<file path="src/rtl/score_player.sv">
// Auto-play note sequencer: walks a writable score of {note, dur} entries,
// holding each note for dur beat strobes and driving the tone generator's note code.
module score_player #(
    parameter int SONG_LEN = 32,
    parameter int NOTE_W   = 5,
    parameter int DUR_W    = 3,
    localparam int AW      = (SONG_LEN > 1) ? $clog2(SONG_LEN) : 1,
    localparam int EW      = NOTE_W + DUR_W
) (
    input  logic              clk,
    input  logic              rst_n,
    input  logic              tick_en,
    input  logic              start,
    input  logic              stop,
    input  logic              loop_en,
    input  logic              wr_en,
    input  logic [AW-1:0]     wr_addr,
    input  logic [EW-1:0]     wr_data,
    output logic [NOTE_W-1:0] note_out,
    output logic              busy,
    output logic              done,
    output logic [AW-1:0]     step_idx
);

    typedef enum logic [1:0] {
        S_IDLE,
        S_LOAD,
        S_HOLD,
        S_FINISH
    } state_t;

    localparam logic [AW-1:0] LAST_IDX = AW'(SONG_LEN - 1);

    state_t              state_q, state_d;
    logic [NOTE_W-1:0]   note_q, note_d;
    logic [AW-1:0]       step_q, step_d;
    logic [DUR_W-1:0]    remain_q, remain_d;
    logic [EW-1:0]       mem_q [SONG_LEN];

    logic [EW-1:0]       rd_entry;
    logic [NOTE_W-1:0]   rd_note;
    logic [DUR_W-1:0]    rd_dur;
    logic                wr_ok;
    logic                end_loop;

    assign rd_entry = mem_q[step_q];
    assign rd_note  = rd_entry[EW-1:DUR_W];
    assign rd_dur   = rd_entry[DUR_W-1:0];

    // The score is frozen while playing; stop also masks a coincident write.
    assign wr_ok    = wr_en && !stop && (state_q == S_IDLE);

    // Looping back to entry 0 is only meaningful if we are not already there,
    // otherwise an empty score with loop_en would spin in LOAD forever.
    assign end_loop = loop_en && (step_q != '0);

    always_ff @(posedge clk or negedge rst_n) begin
        if (!rst_n) begin
            for (int i = 0; i < SONG_LEN; i++) begin
                mem_q[i] <= '0;
            end
        end else if (wr_ok) begin
            mem_q[wr_addr] <= wr_data;
        end
    end

    always_ff @(posedge clk or negedge rst_n) begin
        if (!rst_n) begin
            state_q  <= S_IDLE;
            note_q   <= '0;
            step_q   <= '0;
            remain_q <= '0;
        end else begin
            state_q  <= state_d;
            note_q   <= note_d;
            step_q   <= step_d;
            remain_q <= remain_d;
        end
    end

    always_comb begin
        state_d  = state_q;
        note_d   = note_q;
        step_d   = step_q;
        remain_d = remain_q;

        unique case (state_q)
            S_IDLE: begin
                note_d = '0;
                if (start) begin
                    step_d  = '0;
                    state_d = S_LOAD;
                end
            end
            S_LOAD: begin
                if (rd_dur != '0) begin
                    note_d   = rd_note;
                    remain_d = rd_dur;
                    state_d  = S_HOLD;
                end else if (end_loop) begin
                    step_d = '0;
                end else begin
                    note_d  = '0;
                    state_d = S_FINISH;
                end
            end
            S_HOLD: begin
                if (tick_en) begin
                    remain_d = remain_q - DUR_W'(1);
                    if (remain_q == DUR_W'(1)) begin
                        // Running off the last entry behaves like hitting an end marker.
                        if (step_q == LAST_IDX) begin
                            if (end_loop) begin
                                step_d  = '0;
                                state_d = S_LOAD;
                            end else begin
                                note_d  = '0;
                                state_d = S_FINISH;
                            end
                        end else begin
                            step_d  = step_q + AW'(1);
                            state_d = S_LOAD;
                        end
                    end
                end
            end
            S_FINISH: begin
                note_d  = '0;
                state_d = S_IDLE;
            end
            default: begin
                note_d  = '0;
                state_d = S_IDLE;
            end
        endcase

        if (stop) begin
            state_d = S_IDLE;
            note_d  = '0;
            step_d  = '0;
        end
    end

    assign note_out = note_q;
    assign step_idx = step_q;
    assign busy     = (state_q != S_IDLE);
    assign done     = (state_q == S_FINISH);

endmodule

</file>
<file path="config.mk">
export PLATFORM = ihp-sg13g2
export DESIGN_NAME = score_player
export DESIGN_NICKNAME = d
export VERILOG_FILES = /design/src/rtl/score_player.sv
export SDC_FILE = /design/constraint.sdc
export NUM_CORES = 1
export LEC_CHECK = 0
export BUFFER_PORTS_ARGS = -buffer_cell sg13g2_buf_2
export CAP_MARGIN = 20
export CORE_AREA = 24 24 271 274
export CTS_CLUSTER_SIZE = 8
export DETAILED_ROUTE_END_ITERATION = 10
export DIE_AREA = 0 0 295 298
export PLACE_DENSITY_LB_ADDON = 0.15
export SYNTH_ARGS = -nofsm -noshare
export SYNTH_HDL_FRONTEND = slang
export SYNTH_SLANG_ARGS = --single-unit
</file>
<file path="constraint.sdc">
create_clock -name clk -period 2.5 [get_ports clk]
set_input_delay 0.375 -clock clk [delete_from_list [all_inputs] [get_ports clk]]
set_output_delay 0.375 -clock clk [all_outputs]
set_load 0.01 [all_outputs]
</file>
== Word-level counts from Yosys, hierarchy flattened ==
Index checks and enable logic that the tools add are counted.
Storage, ports and cells
  register bits: 271
  logic and storage cells: 105
Cells by class
  add/sub/neg operators: 2
  $lt $le $gt $ge: 3
  equality and inequality tests: 13
  muxes and demuxes: 33
  bitwise logic cells: 2
  reductions and logical operators: 16
Operators with widths (count)
  $bwmux 256: 1
  $mux 5: 13
  $bmux 8 s5: 1
  $demux 8 s5: 1
  $pmux 5 s3: 2
  $mux 8: 3
  $mux 2: 8
  $ne 3x3->1 const B: 5
  $ge 6x6->1 const B: 2
  $not 5->6: 2
  $pmux 2 s4: 1
  $lt 6x1->1 const B: 1
  $mux 3: 2
  $pmux 3 s2: 1
  $reduce_and 3->1: 2
  $add 5x1->5 const B: 1
  $eq 5x5->1 const B: 1
  $reduce_and 5->1: 1
  $reduce_bool 5->1: 1
  $eq 2x2->1 const B: 2
  $logic_and 1x1->1: 4
  $ne 2x2->1 const B: 2
  $ne 4x4->1 const B: 1
  $reduce_and 4->1: 1
  other kinds (9): 10

== Longest topological paths before layout ==
Gate-level depths: netlist (run 1).
  word-level depth: 8
  mapped depth: 13
  gate-level depth less buffers: 8

== Worst setup path after synthesis (run 1) ==
OpenSTA, ideal clock, no wires.
  kind: reg2reg
  start: register step_q[1], in the netlist step_idx[1]
  end: register note_q[1], in the netlist note_out[1]
  library setup time: 119 ps
  data arrival time: 1558 ps
  required time: 2381 ps
  setup slack: 823 ps
  cell stages (with the launch flop): 12
  period minus slack after synthesis: 1677 ps
  path through: dfrbpq_1 -> buf_16 -> buf_16 -> buf_8 -> buf_8 -> buf_4 -> mux4_1 -> mux2_1 -> mux4_1 -> a22oi_1 -> o21ai_1 -> a21o_1
On the way
  cells in the longest elaborated chain, start to end: 8
  elaborated cells between the ends (all ways): 17
Ends and longest elaborated chain
  start: declaration: RTL line 36  | logic [AW-1:0] step_q, step_d;
  start signal: assignment: RTL line 76  | step_q <= step_d;
  $not 5->6 (implied by the code) / $reduce_bool 5->1 (equally long branches): RTL line 46, 55
  $bmux 8 s5 / $logic_and 1x1->1 (equally long branches): RTL line 46, 55
  $mux 8 (implied by the code) / $mux 5 (equally long branches) (2 in series)
  $reduce_bool 3->1 / $mux 5 (equally long branches)
  $mux 5 (on tied branches)
  $pmux 5 s3: RTL line 87  | unique case (state_q)
  $mux 5: RTL line 137  | if (stop) begin
  end signal: assignment: RTL line 75  | note_q <= note_d;
  end: declaration: RTL line 35  | logic [NOTE_W-1:0] note_q, note_d;
Several ways; a longest one is shown, not always the timed one. The select of a mux whose other input is x is not followed.
A chain may end at the register's enable or synchronous reset.

== Final worst setup path (run 1) ==
  start: register step_q[1], in the netlist step_idx[1]
  end: register step_q[3], in the netlist step_idx[3]
On the way
  cells in the longest elaborated chain, start to end: 8
  elaborated cells between the ends (all ways): 18
Ends and longest elaborated chain
  parallel branches: the longest is 8 deep, another holds $bmux 8 s5
Several ways; the timed one is not identified. The select of a mux whose other input is x is not followed.

==> flow_metrics.tcl, run 1 <==
set metrics [dict create \
    p_leak_nw 2330 \
    min_path_cells 2 \
    drt_iter0_drc 310 \
    cts_tree "done" \
    ff2ff_path_depth 10 \
    avgSynthCellArea_um2 25.3 \
    synth_cells 950 \
    routabilityCongestion 0.460 \
    required_ps 2670 \
    worstHoldPathType "in2reg" \
    slowest_stage "mux4_1" \
    worstSkewPairLatency_ps 310 \
    antenna_found_initial 0 \
    io_buffers 31 \
    clock-sinks 271 \
    syn_area_mm2 0.0241 \
    path_class "reg2reg" \
    holdWs_ps 305 \
    grt-ovfl-total 0 \
    period_share_pct 84.8 \
    worst_setup_path_start_kind "register" \
    ioPinCount 32 \
    grt_max_degree 9 \
    fillers 3365 \
    cts_made_buffers 43 \
    synth-seq-cells 271 \
    yosys-top-cells-area "dfrbpq_1 55%, mux2_1 21%, mux4_1 10%" \
    wl_per_cell_um 41.9 \
    num_rows 65 \
    timing.setup.tns_ps 0 \
    hold_violations 0 \
    skew_ps 8.71 \
    num_vias 7727 \
    grt_pass1_vias 8687 \
    max_slew.worst_pin.slew_ps 476 \
    syn_nets 970 \
    core_mm2 0.0606 \
    clock.fmax_mhz 472 \
    postCtsSetupBuffers 0 \
    start_util_pct 39.7 \
    die_x_um 295 \
    dp_hpwl_mm 34.2 \
    synth_top_area_share_pct 55.2 \
    ys_types 32 \
    post_cts_resized 0 \
    drtPass1Iterations 6 \
    slew_violations 0 \
    synth_top_area_cell "dfrbpq_1" \
    drv_cap 0 \
    vias_per_cell 7.10 \
    crit_chain "buf_4 > buf_2 > mux4_1 > nor3_1 > or2_1 > or4_1 > and2_1 > nand2_2 > nor3_2 > o21ai_1" \
    cts_hold_buffers 0 \
    final_core_util_pct 43.7 \
    maxSlewHeadroom_pct 81.0 \
    cpPeakStageDelay_ps 370 \
    ys_warn_count 1 \
    drc_errors 0 \
    num_antenna_cells 0 \
    power_density_mw_per_mm2 441 \
    cts_max_path_buffers 3 \
    layout-drive-gt1-share_pct 9.73 \
    htreeDepth 3 \
    critPathArrivalTime_ps 2290 \
    grt_pass1_wl_mm 67.2 \
    drv_fanout 0 \
    period_minus_slack_ps 2120 \
    synthToLayoutAreaGrowth_pct 10.1 \
    crit_path_max_fanout 8 \
    drt-total-wl_mm 45.6 \
    die-area_mm2 0.0879 \
    gr-usage-all-layers_pct 6.80 \
    antenna_left 0 \
    cts_root_buf "buf_8" \
    nNetsFinal 1104 \
    tap_cells 0 \
    die_h_um 298 \
    worst_setup_path_end_kind "register" \
    clk_pin_slew_ps 30 \
    rsz0062_at_grt "no" \
    outcome "complete, no violations" \
    ys_seq_area_share_pct 55.2 \
    peakVddDrop_mv 9.93 \
    setup_viol 0 \
]
-- area by class of cell --
cell class                 instances  area [µm²]  area share, %
clock inverter                     1        5.44         0.0205
inverter                          11        74.4          0.281
timing repair buffer             192        1530           5.79
multi-input combinational        565        9580           36.2
sequential                       271       13300           50.1
clock buffer                      49        2030           7.65
-- power by group --
group | internal, mW | switching, mW | total [mW]
Clock | 2.58 | 1.30 | 3.88
Combinational | 0.531 | 0.418 | 0.949
Sequential | 6.64 | 0.200 | 6.84
Total | 9.75 | 1.92 | 11.7
-- cells by family (layout without fill, tap and decap cells) --
| logic type | count (synthesis) | in the layout | share of synthesized area, % |
|---|---|---|---|
| mux | 351 | 351 | 32.0 |
| flops | 271 | 271 | 55.2 |
| simple gates | 150 | 150 | 5.16 |
| buf+inv | 114 | 253 | 4.99 |
| compound gates | 64 | 64 | 2.71 |
-- state kept, by name (all words and copies together) (netlist names) --
name      flops
mem_q       256
note_out      5
remain_q      3
state_q       2
step_idx      5
-- synth_stat cells (all sizes together) --
| library cell | count |
|---|---|
| mux4 | 66 |
| o21ai | 28 |
| nand3 | 8 |
| a22oi | 8 |
| nand4 | 2 |
| dfrbpq | 271 |
| buf | 103 |
| inv | 11 |
| or4 | 1 |
| a21o | 10 |
| nor2 | 48 |
| or3 | 1 |
| or2 | 5 |
| mux2 | 285 |
| nand2b | 6 |
| nor2b | 14 |
| a21oi | 15 |
| nor4 | 4 |
| a221oi | 3 |
| nor3 | 14 |
| nand2 | 37 |
| and2 | 9 |
| and3 | 1 |
-- metal layers --
metal	wire [µm]	GRT usage, %	up-vias
Metal1	-	-	3990
Metal2	22700	15.1	3671
Metal3	22600	12.3	66
Metal4	322	0	0
Metal5	0	0	-
-- stage by stage --
step                      total power [mW]  instances  setup WS (ps)  area (µm²)
final                                 11.7       1089            380       26500
after global routing                  12.0       1089            215       26500
after CTS                             11.7       1089            354       26500
after detailed placement              7.84       1039            353       24500
after global placement                7.84       1039            357       24500
after floorplan                       7.53        950            823       24100
-- cell usage in the layout, fill, tap and decap left out, drive strengths merged --
cell    count
a21o       10
a21oi      15
a221oi      3
a22oi       8
and2        9
and3        1
buf       241
dfrbpq    271
inv        12
mux2      285
mux4       66
nand2      37
nand2b      6
nand3       8
nand4       2
nor2       48
nor2b      14
nor3       14
nor4        4
o21ai      28
or2         5
or3         1
or4         1
-- worst paths after layout --
| path | startpoint | to | slack [ps] |
|---|---|---|---|
| max reg2reg | step_idx[1] | step_idx[3] | 380 |
| min | wr_data[1] | mem_q[65] | 310 |
| min reg2reg | mem_q[226] | mem_q[226] | 310 |
| max | step_idx[1] | step_idx[3] | 380 |
| max in group asynchronous | rst_n | mem_q[36] | 1390 |
| min in group asynchronous | rst_n | mem_q[183] | 510 |
-- critical path: cells and delay by family, from the launching register on --
kind / cells / cell delay, ps
AO/OA/AOI/OAI: 1 / 110
buffers and inverters: 2 / 400
flip-flops: 1 / 280
multiplexers: 1 / 370
AND/OR/NAND/NOR: 6 / 810
No activity file was read; power rests on OpenSTA's default activity.
==> run 2: changes to the inputs <==
--- a/config.mk
+++ b/config.mk
@@ -5,12 +5,13 @@
 export SDC_FILE = /design/constraint.sdc
 export NUM_CORES = 1
 export LEC_CHECK = 0
+export ABC_AREA = 1
 export BUFFER_PORTS_ARGS = -buffer_cell sg13g2_buf_2
 export CAP_MARGIN = 20
-export CORE_AREA = 24 24 271 274
+export CORE_AREA = 24 24 269 272
 export CTS_CLUSTER_SIZE = 8
 export DETAILED_ROUTE_END_ITERATION = 10
-export DIE_AREA = 0 0 295 298
+export DIE_AREA = 0 0 293 296
 export PLACE_DENSITY_LB_ADDON = 0.15
 export SYNTH_ARGS = -nofsm -noshare
 export SYNTH_HDL_FRONTEND = slang
==> constraint.sdc (replaced) <==
create_clock -name clk -period 2 [get_ports clk]
set_input_delay 0.3 -clock clk [delete_from_list [all_inputs] [get_ports clk]]
set_output_delay 0.3 -clock clk [all_outputs]
set_load 0.01 [all_outputs]
==> flow_metrics.tcl, run 2 <==
set metrics [dict create \
    outcome "complete, no violations" \
    worstSkewPairLatency_ps 310 \
    synth_top_area_cell "dfrbpq_1" \
    final_area_mm2 0.0269 \
    path_class "reg2reg" \
    num_rows 64 \
    worstHoldPathType "in2reg" \
    clock-sinks 271 \
    grt_pass1_wl_mm 83.0 \
    rsz0062_at_grt "no" \
    drc_errors 0 \
    syn_nets 1464 \
    antenna_found_initial 0 \
    crit_path_max_fanout 8 \
    num_antenna_cells 0 \
    maxSlewHeadroom_pct 79.7 \
    wl_per_cell_um 33.3 \
    period_share_pct 94.3 \
    cts_max_path_buffers 3 \
    ys_seq_area_share_pct 55.9 \
    timing.setup.tns_ps 0 \
    yosysMostFrequentCell "nand2_1" \
    netSwitchingFraction_pct 18.1 \
    p_switching_mw 2.61 \
    worst_path_most_repeated_cell "nand3_1" \
    skew_ps 10.3 \
    nNetsFinal 1684 \
    dpl_cell_area_mm2 0.0248 \
    num_vias 11076 \
    worst_setup_path_end_kind "register" \
    ys_types 29 \
    die_x_um 293 \
    ioPinCount 32 \
    grt-ovfl-total 0 \
    synth_cells 1444 \
    holdWs_ps 236 \
    synthFlopType "dfrbpq_1" \
    drt-total-wl_mm 55.6 \
    slew_violations 0 \
    crit_chain "buf_8 > inv_8 > nor2_2 > buf_2 > buf_2 > nand2_1 > nand3_1 > nand3_1 > nand3_1 > nand2_2 > nand3_1 > nand3_1 > buf_1 > nand3_1 > nand2_2" \
    cts_made_buffers 43 \
    final_core_util_pct 45.4 \
    synth-seq-cells 271 \
    vias_per_cell 6.64 \
    cts_hold_buffers 0 \
    layout-drive-gt1-share_pct 13.0 \
    die-area_mm2 0.0867 \
    ys_warn_count 1 \
    die_h_um 296 \
    p_seq_share_pct 58.4 \
    tap_cells 0 \
    max_slew.worst_pin.slew_ps 509 \
    grt_pass1_vias 11455 \
    final_cell_mix "380 x nand2_1, 270 x o21ai_1, 270 x dfrbpq_1" \
    peakVddDrop_mv 10.1 \
    syn_area_mm2 0.0237 \
    io_buffers 31 \
    grt_max_degree 9 \
    gr-usage-all-layers_pct 8.30 \
    netlist_top_cells_count "381 x nand2_1, 271 x dfrbpq_1, 270 x o21ai_1" \
    dp_hpwl_mm 42.2 \
    drv_fanout 0 \
    core_mm2 0.0592 \
    clkPwrFrac_pct 33.9 \
    clock.fmax_mhz 530 \
    setup_viol 0 \
    routabilityCongestion 0.499 \
    worst_setup_path_start_kind "register" \
    top_register "mem_q" \
    largest_reg_flops 256 \
    hold_violations 0 \
    start_util_pct 40.1 \
    yosys-top-cells-area "dfrbpq_1 56%, nand2_1 12%, o21ai_1 10%" \
    clk_pin_slew_ps 30 \
    antenna_left 0 \
    required_ps 2190 \
    p_leak_nw 2170 \
    drtPass1Iterations 4 \
    drv_cap 0 \
    avgSynthCellArea_um2 16.4 \
    cpPeakStageDelay_ps 200 \
    cts_root_buf "buf_8" \
    power_density_mw_per_mm2 537 \
    cts_tree "done" \
    critPathArrivalTime_ps 2080 \
    period_minus_slack_ps 1890 \
    slowest_stage "dfrbpq_1" \
    post_cts_resized 0 \
    htreeDepth 3 \
    final_common_cell "nand2_1" \
    drt_iter0_drc 531 \
    synthToLayoutAreaGrowth_pct 13.2 \
    comb_power_share_pct 7.6 \
    synth_top_area_share_pct 55.9 \
    postCtsSetupBuffers 0 \
    intPower_mw 11.8 \
]
## run 2: power by group through the flow
stage	Sequential, mW	Combinational, mW	Clock, mW
2_1_floorplan	8.39	0.752	0
3_3_place_gp	8.49	1.07	0
3_5_place_dp	8.48	1.09	0
4_1_cts	8.42	1.09	4.92
5_1_grt	8.47	1.23	5.12
6_report	8.42	1.10	4.89
## run 2: layer usage
| metal | routed length [µm] | track usage [%] |
|---|---|---|
| Metal3 | 27000 | 14.5 |
| Metal4 | 1770 | 0.176 |
| Metal2 | 26800 | 18.8 |
| Metal5 | 22 | 0 |
## run 2: worst paths after layout
check / startpoint / to / slack (ps) / cells past startpoint
max: step_idx[0] / step_idx[3] / 110 / 15
min: stop / state_q[0] / 240 / 3
min in group asynchronous: rst_n / mem_q[54] / 440 / 2
min reg2reg: mem_q[100] / mem_q[100] / 290 / 2
max in group asynchronous: rst_n / mem_q[97] / 1110 / 4
max reg2reg: step_idx[0] / step_idx[3] / 110 / 15
## run 2: logic make-up after synthesis
group | share of synthesized area, %
simple gates | 22.0
compound gates | 15.6
buf+inv | 6.50
flops | 55.9
## run 2: metrics by stage
stage | power [mW] | setup slack, ps | cells
2_1_floorplan | 9.14 | 550 | 1444
3_3_place_gp | 9.56 | 93.9 | 1619
3_5_place_dp | 9.57 | 60.0 | 1619
4_1_cts | 14.4 | 57.7 | 1669
5_1_grt | 14.8 | 6.23 | 1669
6_report | 14.4 | 115 | 1669
## run 2: layout make-up
type,instances,area [µm²]
Multi-Input combinational cell,1022,8920
Clock inverter,1,5.44
Clock buffer,49,2030
Fill cell,3510,32400
Sequential cell,271,13300
Timing Repair Buffer,286,2380
Inverter,40,252
## run 2: critical path, delay by kind of cell (launching register included)
kind / cells / cell delay, ps
flops: 1 / 200
simple gates: 10 / 950
buf+inv: 5 / 600
==> run 3: changes to the inputs <==
--- a/config.mk
+++ b/config.mk
@@ -13,6 +13,7 @@
 export DETAILED_ROUTE_END_ITERATION = 10
 export DIE_AREA = 0 0 293 296
 export PLACE_DENSITY_LB_ADDON = 0.15
+export RECOVER_POWER = 100
 export SYNTH_ARGS = -nofsm -noshare
 export SYNTH_HDL_FRONTEND = slang
 export SYNTH_SLANG_ARGS = --single-unit
==> flow_metrics.tcl, run 3 (synthesized netlist as in run 2, its figures left out) <==
set metrics [dict create \
    cts_root_buf "buf_8" \
    num_vias 11021 \
    intPower_mw 11.8 \
    num_antenna_cells 0 \
    post_cts_resized 0 \
    final_cell_mix "410 x nand2_1, 270 x o21ai_1, 270 x dfrbpq_1" \
    cts_max_path_buffers 3 \
    p_leak_nw 2180 \
    use_metal3_pct 14.5 \
    wl_per_cell_um 33.3 \
    clkPwrFrac_pct 34.0 \
    drt-total-wl_mm 55.6 \
    cts_made_buffers 43 \
    peakVddDrop_mv 9.64 \
    die_x_um 293 \
    die-area_mm2 0.0867 \
    routabilityCongestion 0.499 \
    cts_hold_buffers 0 \
    ioPinCount 32 \
    top_register "mem_q" \
    p_seq_share_pct 58.5 \
    die_h_um 296 \
    drv_fanout 0 \
    drtPass1Iterations 4 \
    placed_cells 1619 \
    clock-sinks 271 \
    worst_setup_path_end_kind "register" \
    period_minus_slack_ps 1870 \
    nNetsFinal 1684 \
    required_ps 2190 \
    wl_metal2_mm 27.1 \
    fin_cells 1669 \
    top_usage_layer "Metal2" \
    io_buffers 31 \
    vias_per_cell 6.60 \
    cts_tree "done" \
    rsz0062_at_grt "no" \
    use_metal2_pct 18.8 \
    htreeDepth 3 \
    worst_setup_path_start_kind "register" \
    hold_violations 0 \
    final_common_cell "nand2_1" \
    power_density_mw_per_mm2 540 \
    grt-ovfl-total 0 \
    core_mm2 0.0592 \
    metal4_usage_pct 0.176 \
    slew_violations 0 \
    grt_pass1_wl_mm 83.0 \
    largest_reg_flops 256 \
    tap_cells 0 \
    critPathArrivalTime_ps 2070 \
    clock.fmax_mhz 533 \
    path_class "reg2reg" \
    grt_pass1_vias 11455 \
    worstSkewPairLatency_ps 310 \
    maxSlewHeadroom_pct 82.6 \
    gr-usage-all-layers_pct 8.30 \
    drv_cap 0 \
    antenna_found_initial 0 \
    layout-drive-gt1-share_pct 9.59 \
    netSwitchingFraction_pct 18.1 \
    skew_ps 10.1 \
    p_switching_mw 2.60 \
    start_util_pct 40.1 \
    worstHoldPathType "in2reg" \
    period_share_pct 93.7 \
    postCtsSetupBuffers 0 \
    synthToLayoutAreaGrowth_pct 12.3 \
    comb_power_share_pct 7.6 \
    wl_metal4_mm 1.53 \
    max_slew.worst_pin.slew_ps 435 \
    fillers 3538 \
    setup_viol 0 \
    num_rows 64 \
    timing.setup.tns_ps 0 \
    holdWs_ps 237 \
    wl_metal3_mm 26.9 \
    drt_iter0_drc 536 \
    crit_path_max_fanout 8 \
    drc_errors 0 \
    grt_max_degree 9 \
    antenna_left 0 \
    outcome "complete, no violations" \
    clk_pin_slew_ps 30 \
    dp_hpwl_mm 42.2 \
]
[run 3: critical path: stages (launching register included)]
cell      delay (ps)
dfrbpq_1         200
buf_8            100
inv_8             30
nor2_2            90
buf_2            180
buf_2            160
nand2_1           90
nand3_1           60
nand3_1           90
nand3_1          100
nand2_2          130
nand3_1           90
nand3_1          160
buf_1            130
nand3_1           60
nand2_2           60
[run 3: power by group through the flow]
stage	registers, mW	logic (mW)	clock network (mW)
after CTS	8.42	1.09	4.92
after global routing	8.47	1.22	5.12
after detailed placement	8.48	1.09	0
after floorplan	8.39	0.752	0
final	8.42	1.09	4.89
after global placement	8.49	1.07	0
[run 3: stage by stage]
stage                     total power [mW]  instance area (µm²)  util (%)  setup WS [ps]
after floorplan                       9.14                23700         -            550
after global placement                9.56                24800      41.9           93.9
after detailed placement              9.57                24800      41.9           60.0
after CTS                             14.4                26800      45.3           57.7
after global routing                  14.8                26700      45.0           11.7
final                                 14.4                26700      45.0            125
[run 3: layout make-up]
cell class	count	area [µm²]	share of cell area, %
clock buffer	49	2030	7.60
clock inverter	1	5.44	0.0204
inverter	40	252	0.946
multi-input combinational	1022	8810	33.0
sequential	271	13300	49.8
timing repair buffer	286	2290	8.59
[run 3: final timing paths]
kind | startpoint | endpoint | slack (ps) | cells after the start
max in group asynchronous | rst_n | mem_q[127] | 760 | 5
max reg2reg | step_idx[0] | step_idx[3] | 130 | 15
max | step_idx[0] | step_idx[3] | 130 | 15
min reg2reg | mem_q[128] | mem_q[128] | 290 | 2
min | stop | state_q[0] | 240 | 3
min in group asynchronous | rst_n | mem_q[54] | 500 | 2
[run 3: routing by layer]
| metal | vias up | share of wire (%) |
|---|---|---|
| Metal5 | - | 0.016 |
| Metal4 | 2 | 2.7 |
| Metal3 | 192 | 48 |
| Metal2 | 5251 | 49 |
| Metal1 | 5576 | - |
